**config.mk**
```make
export PLATFORM = asap7
export DESIGN_NAME = fir_feeder
export DESIGN_NICKNAME = d
export VERILOG_FILES = /design/src/rtl/fir_feeder_pkg.sv /design/src/rtl/fir_feeder_fp16_to_fp16i.sv /design/src/rtl/fir_feeder.sv
export SDC_FILE = /design/constraint.sdc
export NUM_CORES = 1
export LEC_CHECK = 0
export ABC_CLOCK_PERIOD_IN_PS = 265
export BUFFER_PORTS_ARGS = -buffer_cell BUFx4_ASAP7_75t_R
export CAP_MARGIN = 0
export CORE_ASPECT_RATIO = 1.1
export CORE_UTILIZATION = 45
export CORNER = BC
export CTS_BUF_LIST = BUFx4_ASAP7_75t_R BUFx8_ASAP7_75t_R
export CTS_CLUSTER_DIAMETER = 30
export DETAILED_ROUTE_END_ITERATION = 7
export HOLD_SLACK_MARGIN = 6.0
export PLACE_DENSITY = 0.81
export SLEW_MARGIN = 10
export SYNTH_ARGS = -nofsm -noshare
export SYNTH_HDL_FRONTEND = slang
export SYNTH_HIERARCHICAL = 1
export SYNTH_MINIMUM_KEEP_SIZE = 0
export SYNTH_SLANG_ARGS = --single-unit
```
**constraint.sdc**
```tcl
# times in ps, capacitances in fF
create_clock -name clk1 -period 265 [get_ports clk1]
set_input_delay 26.5 -clock clk1 [delete_from_list [all_inputs] [get_ports clk1]]
set_output_delay 26.5 -clock clk1 [all_outputs]
set_load 0.5 [all_outputs]
```
**src/rtl/fir_feeder_pkg.sv**
```systemverilog
// Shared types, FP16 field widths and the FP16 -> FP16i coefficient conversion.
package fir_feeder_pkg;

  typedef enum logic [1:0] {
    ST_LOAD = 2'd0,
    ST_RUN  = 2'd1,
    ST_WAIT = 2'd2
  } state_t;

  localparam int unsigned EXP_W   = 5;
  localparam int unsigned MAN_W   = 10;
  localparam int unsigned FP16_W  = 1 + EXP_W + MAN_W;
  localparam int unsigned FP16I_W = FP16_W + 1;

  // Explicit hidden bit; denormals take exponent 1 with hidden bit 0 unless flushed.
  function automatic logic [FP16I_W-1:0] fp16_to_fp16i_f(input logic [FP16_W-1:0] x,
                                                          input logic           flush);
    logic             s;
    logic [EXP_W-1:0] e;
    logic [MAN_W-1:0] m;
    logic [FP16I_W-1:0] r;
    s = x[FP16_W-1];
    e = x[FP16_W-2 -: EXP_W];
    m = x[MAN_W-1:0];
    if (e != '0)
      r = {s, e, 1'b1, m};
    else if ((m != '0) && !flush)
      r = {s, EXP_W'(1), 1'b0, m};
    else
      r = {s, {(FP16I_W-1){1'b0}}};
    return r;
  endfunction

endpackage

```
**src/rtl/fir_feeder_fp16_to_fp16i.sv**
```systemverilog
// Combinational FP16 -> FP16i coefficient converter.
// FIR_FEEDER_DENORM_FLUSH_EN: when defined, denormal coefficients flush to signed zero.
module fp16_to_fp16i
  import fir_feeder_pkg::*;
(
  input  logic [FP16_W-1:0]  i_fp16,
  output logic [FP16I_W-1:0] o_fp16i
);

`ifdef FIR_FEEDER_DENORM_FLUSH_EN
  localparam logic FLUSH = 1'b1;
`else
  localparam logic FLUSH = 1'b0;
`endif

  assign o_fp16i = fp16_to_fp16i_f(i_fp16, FLUSH);

endmodule

```
**src/rtl/fir_feeder.sv**
```systemverilog
// Host stream source for the FIR: loads NTAPS converted coefficients, then issues
// samples one at a time, each paced by the FIR valid return or a timeout.
module fir_feeder
  import fir_feeder_pkg::*;
#(
  parameter int unsigned CADDR_W = 6,
  parameter int unsigned TIMEOUT = 512
) (
  input  logic                clk1,
  input  logic                rst,
  input  logic                s_valid,
  output logic                s_ready,
  input  logic                s_coef,
  input  logic [FP16_W-1:0]   s_data,
  output logic [FP16I_W-1:0]  cin,
  output logic [CADDR_W-1:0]  caddr,
  output logic                cload,
  output logic [FP16_W-1:0]   din,
  output logic                valid_in,
  input  logic                fir_valid,
  output logic                coef_loaded,
  output logic                err_timeout,
  output logic [15:0]         n_samples
);

  localparam int unsigned TO_W = (TIMEOUT > 2) ? $clog2(TIMEOUT) : 1;
  localparam logic [CADDR_W-1:0] LAST_ADDR = '1;

  state_t              r_state,   w_state_nxt;
  logic [CADDR_W-1:0]  r_addr,    w_addr_nxt;
  logic [TO_W-1:0]     r_to_cnt,  w_to_nxt;
  logic [FP16I_W-1:0]  r_cin,     w_cin_nxt;
  logic [CADDR_W-1:0]  r_caddr,   w_caddr_nxt;
  logic                r_cload,   w_cload_nxt;
  logic [FP16_W-1:0]   r_din,     w_din_nxt;
  logic                r_vin,     w_vin_nxt;
  logic                r_loaded,  w_loaded_nxt;
  logic                r_err,     w_err_nxt;
  logic [15:0]         r_nsmp,    w_nsmp_nxt;
  logic                w_ready;
  logic [FP16I_W-1:0]  w_cin_conv;

  fp16_to_fp16i u_conv (
    .i_fp16  (s_data),
    .o_fp16i (w_cin_conv)
  );

  always_ff @(posedge clk1 or posedge rst) begin
    if (rst) begin
      r_state  <= ST_LOAD;
      r_addr   <= '0;
      r_to_cnt <= '0;
      r_cin    <= '0;
      r_caddr  <= '0;
      r_cload  <= 1'b0;
      r_din    <= '0;
      r_vin    <= 1'b0;
      r_loaded <= 1'b0;
      r_err    <= 1'b0;
      r_nsmp   <= '0;
    end else begin
      r_state  <= w_state_nxt;
      r_addr   <= w_addr_nxt;
      r_to_cnt <= w_to_nxt;
      r_cin    <= w_cin_nxt;
      r_caddr  <= w_caddr_nxt;
      r_cload  <= w_cload_nxt;
      r_din    <= w_din_nxt;
      r_vin    <= w_vin_nxt;
      r_loaded <= w_loaded_nxt;
      r_err    <= w_err_nxt;
      r_nsmp   <= w_nsmp_nxt;
    end
  end

  always_comb begin
    w_state_nxt  = r_state;
    w_addr_nxt   = r_addr;
    w_to_nxt     = r_to_cnt;
    w_cin_nxt    = r_cin;
    w_caddr_nxt  = r_caddr;
    w_cload_nxt  = 1'b0;
    w_din_nxt    = r_din;
    w_vin_nxt    = 1'b0;
    w_loaded_nxt = r_loaded;
    w_err_nxt    = r_err;
    w_nsmp_nxt   = r_nsmp;
    w_ready      = 1'b0;

    case (r_state)
      ST_LOAD: begin
        w_ready = s_coef;
        if (s_valid && s_coef) begin
          w_cin_nxt   = w_cin_conv;
          w_caddr_nxt = r_addr;
          w_cload_nxt = 1'b1;
          w_addr_nxt  = r_addr + CADDR_W'(1);
          if (r_addr == LAST_ADDR) begin
            w_loaded_nxt = 1'b1;
            w_state_nxt  = ST_RUN;
          end
        end
      end
      ST_RUN: begin
        w_ready = 1'b1;
        if (s_valid && s_coef) begin
          // Coefficient in RUN restarts a full load at address 0.
          w_cin_nxt    = w_cin_conv;
          w_caddr_nxt  = '0;
          w_cload_nxt  = 1'b1;
          w_addr_nxt   = CADDR_W'(1);
          w_loaded_nxt = 1'b0;
          w_state_nxt  = ST_LOAD;
        end else if (s_valid) begin
          w_din_nxt   = s_data;
          w_vin_nxt   = 1'b1;
          w_nsmp_nxt  = r_nsmp + 16'd1;
          w_to_nxt    = '0;
          w_state_nxt = ST_WAIT;
        end
      end
      ST_WAIT: begin
        // A response coinciding with expiry wins over the timeout.
        if (fir_valid) begin
          w_state_nxt = ST_RUN;
        end else if (r_to_cnt == TO_W'(TIMEOUT - 1)) begin
          w_err_nxt   = 1'b1;
          w_state_nxt = ST_RUN;
        end else begin
          w_to_nxt = r_to_cnt + TO_W'(1);
        end
      end
      default: w_state_nxt = ST_LOAD;
    endcase
  end

  assign s_ready     = w_ready & ~rst;
  assign cin         = r_cin;
  assign caddr       = r_caddr;
  assign cload       = r_cload;
  assign din         = r_din;
  assign valid_in    = r_vin;
  assign coef_loaded = r_loaded;
  assign err_timeout = r_err;
  assign n_samples   = r_nsmp;

endmodule

```
== Word-level counts from Yosys, hierarchy flattened ==
Index checks and enable logic that the tools add are counted.
Cells by class
  $add $sub $neg: 3
  equal/unequal tests: 13
  multiplexer cells: 30
  bitwise gates (word level): 4
  reductions and logical operators: 14
Operators with widths (number)
  $mux W9: 4
  $mux W6: 4
  $pmux W6 S2: 2
  $pmux W9 S2: 1
  $add A16 B1 Y16 const B: 1
  $mux W16: 1
  $ne A2 B2 Y1 const B: 7
  $mux W12: 1
  $mux W2: 6
  $reduce_bool A10 Y1: 1
  $add A9 B1 Y9 const B: 1
  $eq A9 B9 Y1 const B: 1
  $reduce_and A3 Y1: 3
  $mux W1: 8
  $reduce_and A4 Y1: 2
  $add A6 B1 Y6 const B: 1
  $eq A6 B6 Y1 const B: 1
  $ne A3 B3 Y1 const B: 2
  $pmux W2 S3: 1
  $reduce_and A5 Y1: 1
  $reduce_bool A5 Y1: 1
  $pmux W1 S2: 2
  $reduce_bool A2 Y1: 2
  $not A1 Y1: 3
  other kinds (7): 7
Word-level totals
  bits in registers: 76
  input bits: 21
  output and inout bits: 60
  word-level logic and storage cells: 75

== Logic depth before layout (Yosys ltp) ==
Gate-level depths: netlist of the first run.
  word-level depth: 4
  depth in mapped cells: 7

== Cells and area by module ==
Netlist of the first run, hierarchy kept.
By module, submodules not included
  fir_feeder: instances 1, cells each 346, area each 51.511 um2, sequential area each 28.810 um2
  fp16_to_fp16i: instances 1, cells each 21, area each 1.691 um2, sequential area each 0.000 um2

== Worst setup path before layout of the first run ==
OpenSTA, ideal clock, no wires.
  path kind: input to output
  start point: input rst
  end point: output s_ready
  arrival: 253.9 ps
  required time: 238.5 ps
  path slack: -15.4 ps
  stages on the path: 2
  path buffers: 0
  path through: INVx1 OA211x2
Between the ends
  longest elaborated chain between the ends: 2
RTL lines
  start: declaration: line fir_feeder.sv:10  | input logic rst,
  $not A1 Y1: line fir_feeder.sv:137  | assign s_ready = w_ready & ~rst;
  $and A1 B1 Y1: line fir_feeder.sv:137
  end: declaration: line fir_feeder.sv:12  | output logic s_ready,
Every way passes these cells.

== Worst setup path in the final report of the first run ==
  start point: register r_to_cnt[0]
  end point: register r_to_cnt[4]
Between the ends
  longest elaborated chain between the ends: 4
  elaborated cells between the ends (all ways): 7
  classes of those cells: add/sub: 1; eq/ne: 2; mux: 3; reduce/logical: 1
RTL lines
  start: declaration: line fir_feeder.sv:31  | logic [TO_W-1:0] r_to_cnt, w_to_nxt;
  start signal: assignment: line fir_feeder.sv:64  | r_to_cnt <= w_to_nxt;
  $add A9 B1 Y9: line fir_feeder.sv:130  | w_to_nxt = r_to_cnt + TO_W'(1);
  $mux W9: line fir_feeder.sv:126  | end else if (r_to_cnt == TO_W'(TIMEOUT - 1)) begin
  $mux W9: line fir_feeder.sv:124  | if (fir_valid) begin
  $pmux W9 S2: line fir_feeder.sv:90  | case (r_state)
Parallel ways exist; a longest one is shown, timed or not. The select of a mux whose other input is x is not followed.
A chain may end at the register's enable or synchronous reset.

==> summary.md, run 1 <==
| Metric | Value |
|---|---|
| FF+latch count, synth | 76 |
| Beginning of the worst hold path | s_data[4] |
| Vias/cell | between 6 and 7 |
| Die Width | 12.4 um |
| Num CTS Buffers | 9 |
| Die area | ~170 um^2 |
| DR DRC count | 0 |
| Commonest non-fill, non-tap cell in the layout | BUFx4 |
| All-Layer GR Usage | between 7 and 8% |
| Complex-gate fraction of the synthesized area | around 14% |
| Final worst path period need | between 200 and 250 ps |
| Final nets | between 500 and 600 |
| Total global routing overflow | 0 |
| Fmax | between 4 and 5 GHz |
| Post-CTS Setup Bufs | 0 |
| Synthesis Warnings | 33 |
| IO buf count | 80 |
| I/O pin cnt | 81 |
| Worst slew margin | 54.4% |
| Reg-to-reg slack, setup | ~49 ps |
| Hold Crit Class | in -> reg |
| CTS max path bufs | 2 |
| Library cells used by synthesis | 30 |
| Hold path cells | 3 |
| Routed Wire Length | approximately 990 um |
| Die span in y | roughly 13 um |
| Most frequent cells in the layout | BUFx4 (92), DFFASRHQNx1 (76), TIEHIx1 (76) |
| Final antenna-violating net count | 0 |
| Place WS | approximately 52 ps |
| H-tree depth | 3 |
| Final period util | roughly 81% |
| VDD IR max | ~7700 uV |
| Post-Synthesis Cell Area | ~53 um^2 |
| Worst-path clk slew | about 17 ps |
| Area growth syn-to-layout | 26.1% |
| Final setup vio count | 0 |
| Sequential Area | approximately 29 um^2 |
| Largest family of logic cells by synthesized area | simple AND/OR/NAND/NOR gates |
| Worst EP required | ~300 ps |
| Outcome | completed |
| Core Area | roughly 110 um^2 |
| Critical path capture point type | flop |
| Xor-xnor portion of the synthesized cell area | ~3.9% |
| Largest net degree at the start of global routing | between 70 and 80 |
| CP max FO | 11 |
| Antenna Cells | 0 |
| Starting DRT DRC Count | about 110 |
| Reg2reg start | r_to_cnt[0] |
| Initial core utilization | a little under half |
| Via Count | about 3600 |
| Final Hold Fails | 0 |
| Vias in the first global route | about 3400 |
| Slew Viols, Final | 0 |
| Setup Crit Path Kind | reg -> reg |
| TritonCTS clock tree | built |
| Reg-to-Reg End | r_to_cnt[4] |
| First-pass GRT wire length | 1630 um |
| Area of the multi-input gates | around 19 um^2 |
| Root buf cell | BUFx4 |
| Worst Setup Start Kind | flop |
| Placed cell areas | around 65 um^2 |
| Least-Margin Pin Slew | ~150 ps |
| Syn_area_per_cell | approximately 0.14 um^2 |
| Hold EP | din[4] |
| Crit path DAT | approximately 250 ps |
| Power Density | 22100 nW/um^2 |
| Non-Filler Instances | between 500 and 600 |
| Placed insts | about 580 |
| CTS sink cnt | 76 |
| Cells after Synth | 367 |
| Leak Pwr | around 0.034 uW |
| Num rows | a little over 40 |
| Final setup TNS | 0 ps |
| Cells on worst reg2reg path | 5 |
| FILL cells | roughly 600 |
| Unrepaired setup endpoints after global routing | false |
| Detailed Routing Iterations Pass 1 | 2 |
| Register area share after synthesis | ~54% |
| Clk_skew | around 2.6 ps |
| Average routed wire per standard cell | about 1.7 um |
| Max-cap viol count | 0 |
| Adder-Cell Fraction of Synth Area | 0% |
| Dpl hpwl | 754 um |
| Later-pin clock latency in the skew report | between 40 and 50 ps |
| Resized Gates After CTS | 0 |
| Share of cells above drive strength 1 | 39.5% |
| GP Congestion | approximately 0.55 |
| Post-route cell area | around 67 um^2 |
| Post-route worst setup slack | 49.3 ps |
| Post-synthesis simple-gate area fraction | between 10% and 20% |
==> through the flow <==
stage,power [uW],utilization (%),hold slack (ps)
finish,1490,58.8,10.1
global route,1540,58.8,7.23
CTS,1490,58.7,8.70
detailed placement,1230,57.3,39.1
global placement,1220,57.3,38.8
floorplan,1000,-,34.7
==> final cells by class <==
class	count	area share, %
sequential	76	42.9
multi-input combinational	184	28.0
timing repair buffer	87	13.1
inverter	78	5.17
tie	76	4.95
tap	82	3.56
clock buffer	13	2.09
clock inverter	2	0.196
==> worst max path at each step <==
stage                      startpoint           end  cells after the start
after global placement     r_state[0]  n_samples[3]                      5
final                     r_to_cnt[0]   r_to_cnt[4]                      5
after detailed placement   r_state[0]  n_samples[3]                      5
after global routing       r_state[0]   r_to_cnt[8]                      5
after CTS                  r_state[0]   r_to_cnt[8]                      5
after floorplan            r_state[0]   r_to_cnt[8]                      6
==> registers in the layout (all words and copies together) (netlist names) <==
| name | flops |
|---|---|
| r_state | 2 |
| r_to_cnt | 9 |
| valid_in | 1 |
| caddr | 6 |
| coef_loaded | 1 |
| cin | 17 |
| cload | 1 |
| din | 16 |
| r_addr | 6 |
| err_timeout | 1 |
| n_samples | 16 |
==> routing by layer <==
layer | GRT usage [%] | wire [um] | vias to the layer above
M7 | 0 | 0 | -
M6 | 0 | 0 | 0
M5 | 4.57 | 67 | 0
M4 | 2.30 | 94 | 57
M3 | 14.4 | 473 | 228
M2 | 16.8 | 353 | 1992
M1 | - | - | 1352
==> cells in the mapped netlist <==
| cell | instances | area [um^2] |
|---|---|---|
| DFFASRHQNx1 | 76 | 28.8 |
| INVx1 | 75 | 3.28 |
| OA21x2 | 38 | 3.88 |
| OR2x2 | 38 | 3.32 |
| BUFx2 | 26 | 1.90 |
| OR3x1 | 16 | 1.40 |
| AO21x1 | 15 | 1.31 |
| OR4x1 | 13 | 1.33 |
| XNOR2x2 | 11 | 1.76 |
| AND2x2 | 7 | 0.612 |
| AND3x1 | 7 | 0.612 |
| NAND2x1 | 6 | 0.525 |
| NOR2x1 | 6 | 0.525 |
| OAI21x1 | 6 | 0.700 |
| OAI22x1 | 6 | 0.875 |
| AOI21x1 | 3 | 0.350 |
| INVx2 | 3 | 0.175 |
| AND4x1 | 2 | 0.204 |
| AO32x1 | 2 | 0.233 |
| AO21x2 | 1 | 0.102 |
| BUFx3 | 1 | 0.0875 |
| BUFx6f | 1 | 0.146 |
| NAND3x1 | 1 | 0.160 |
| NOR3x1 | 1 | 0.160 |
| OA211x2 | 1 | 0.117 |
| OR5x1 | 1 | 0.117 |
| OR5x2 | 1 | 0.131 |
| TIEHIx1 | 1 | 0.0437 |
| XNOR2x1 | 1 | 0.175 |
| XOR2x2 | 1 | 0.160 |
==> where the power goes <==
group	internal, uW	switching, uW
Combinational	349	218
Clock	128	141
Sequential	557	92.7
==> timing repair <==
item / in CTS / in global routing
hold buffers: 1 / 1
hold endpoints to repair: 1 / 1
setup endpoints to repair: 0 / 0
==> critical path: stages, from the launching register on <==
cell and delay [ps]:
DFFASRHQNx1 58, OR4x1 46, NOR2x1 19, AO32x1 42
AO21x1 18, AO32x1 18
==> cell families (layout without fill, tap and decap cells) <==
family                    Yosys count  after routing
buffers and inverters             106            180
other                               1             76
and+or+nand+nor                    99             99
DFF                                76             76
xor gates and xnor gates           13             13
AOI/OAI and AO/OA                  72             72
No activity file was read; power rests on OpenSTA's default activity.
==> run 2, diff against run 1 <==
ABC_CLOCK_PERIOD_IN_PS = 190   (was 265)
clock period = 190 ps   (was 265 ps; I/O delays follow)
==> run 2 against run 1 <==
  * The flow now finishes with violations (setup timing)
  * Sequential share of layout area down 2.8 points
  * First-iteration DRC count down 30%
  * Final area increased by 7.0%
  * Flip-flop and latch count stayed put
  * Count of clock-buffer cells in the layout shrank 1
  * Register-to-register slack lost 55 ps
  * Critical path type unchanged
  * Worst hold slack got worse by 2.4 ps
  * Clock power up 45%
  * Maximum frequency increased by 10%
  * Largest cell class unchanged
  * Clock skew increased by 0.31 ps
==> summary.md, run 2 (synthesis gave the netlist of run 1 again) <==
| Metric | Value |
|---|---|
| Final nets | between 500 and 600 |
| Antenna Cells | 0 |
| Post-route worst setup slack | -5.41 ps |
| FILL cells | 589 |
| Worst Setup Start Kind | flop |
| Failing checks | setup timing |
| Post-route cell area | between 70 and 80 um^2 |
| DR DRC count | 0 |
| Sequential Area | slightly below 30 um^2 |
| Final Hold Fails | 0 |
| All-Layer GR Usage | around 8.0% |
| Area of the multi-input gates | between 15 and 20 um^2 |
| Max-cap viol count | 0 |
| Final antenna-violating net count | 0 |
| CP max FO | 4 |
| Vias in the first global route | around 3600 |
| Starting DRT DRC Count | between 70 and 80 |
| TritonCTS clock tree | built |
| Vias/cell | around 5.8 |
| Placed cell areas | roughly 70 um^2 |
| Via Count | 3805 |
| Crit path launch | r_state[1] |
| CTS max path bufs | 2 |
| Die area | around 170 um^2 |
| Outcome | complete, but fails checks |
| Core Area | between 100 and 150 um^2 |
| Critical path capture point type | flop |
| Area growth syn-to-layout | 34.9% |
| VDD IR max | 13500 uV |
| Total global routing overflow | 0 |
| Average routed wire per standard cell | approximately 1.6 um |
| Initial core utilization | a little under half |
| Worst EP required | between 200 and 250 ps |
| Root buf cell | BUFx4 |
| Setup Crit Path Kind | reg -> reg |
| Slew Viols, Final | 0 |
| Final core utilization | 62.9% |
| Unrepaired setup endpoints after global routing | true |
| Total power | between 2000 and 2500 uW |
| Fmax | between 5 and 6 GHz |
| Num rows | just over 40 |
| Die Width | between 10 and 15 um |
| GP Congestion | around 0.56 |
| Num CTS Buffers | 9 |
| Die span in y | between 10 and 15 um |
| Dpl hpwl | about 790 um |
| Later-pin clock latency in the skew report | roughly 47 ps |
| Commonest non-fill, non-tap cell in the layout | BUFx4 |
| IO buf count | 80 |
| Crit path DAT | roughly 230 ps |
| Power Density | ~30000 nW/um^2 |
| Final worst path period need | 195 ps |
| I/O pin cnt | 81 |
| Worst slew margin | 64.0% |
| Clk_skew | 2.88 ps |
| Leak Pwr | a little under 0.04 uW |
| CTS sink cnt | 76 |
| Most frequent cells in the layout | BUFx4 (90), DFFASRHQNx1 (76), TIEHIx1 (76) |
| Detailed Routing Iterations Pass 1 | 3 |
| Final setup vio count | 5 |
| Max reg flops | 17 |
| Largest net degree at the start of global routing | 77 |
| Worst-path clk slew | 18 ps |
| Routed Wire Length | about 1000 um |
| H-tree depth | 3 |
| First-pass GRT wire length | between 1500 and 2000 um |
| Reg2reg start | r_state[1] |
| Share of cells above drive strength 1 | 45.8% |
| Final period util | 103% |
| Hold Crit Class | in -> async |
| Least-Margin Pin Slew | 115 ps |
-- run 2: cell types whose count changed in the layout (fill, tap and decap cells not counted), sizes merged --
cell,before,now
BUF,100,152
INV,80,82
-- run 2: path summary, 6_finish.rpt --
check / to / depth (start not counted) / slack, ps
worst min register to register: caddr[1] / 1 / 39
max in group asynchronous: cin[9] / 4 / 143
min in group clk1: cin[15] / 4 / 14
worst min-delay path: r_to_cnt[7] / 4 / 8
worst max register to register: n_samples[8] / 6 / -5
worst max-delay path: n_samples[8] / 6 / -5
-- run 2: critical path, stage by stage (launching register included) --
cell	delay [ps]
DFFASRHQNx1	48
INVx2	9
OR4x1	31
BUFx3	18
OR3x1	28
OR4x1	28
XNOR2x2	21
-- run 2: through the flow --
stage	hold WS, ps	TNS, ps	setup slack [ps]	cells
final	7.71	-13.6	-5.41	652
after global placement	38.5	-2.82	-2.80	610
after detailed placement	38.8	-15.9	-6.75	610
after floorplan	27.2	-29.9	-4.95	442
after global routing	9.00	-73.4	-10.2	652
after CTS	6.15	-15.6	-5.74	646
-- run 2: what timing repair did --
action | in CTS | in global routing
endpoints found under the setup margin | 18 | 27
setup buffers | 2 | 6
hold endpoints to repair | 51 | 1
pin swaps | 5 | 10
resized for setup | 2 | 1
hold buffers | 18 | 1
-- run 2: cell type report --
class,count,share of cell area (%)
clock inverters,4,0.386
well taps,82,3.33
inverters,78,4.89
tie cells,76,4.63
flip-flops and latches,76,40.1
repair buffers,140,18.5
multi-input cells,184,26.2
clock buffers,12,1.91
-- run 2: layer usage --
| metal | routed length, um | vias to the layer above | part of all wire (%) | track usage (%) |
|---|---|---|---|---|
| M1 | - | 1460 | - | - |
| M4 | 95 | 57 | 9.1 | 2.10 |
| M3 | 510 | 228 | 49 | 15.5 |
| M5 | 63 | 0 | 6.1 | 4.23 |
| M2 | 372 | 2060 | 36 | 17.7 |
| M7 | 0 | - | 0 | 0 |
| M6 | 0 | 0 | 0 | 0 |
-- run 2: where the power goes --
group | switching, uW | total (uW) | internal (uW)
Sequential | 88.0 | 865 | 777
Clock | 209 | 391 | 182
Combinational | 367 | 927 | 560
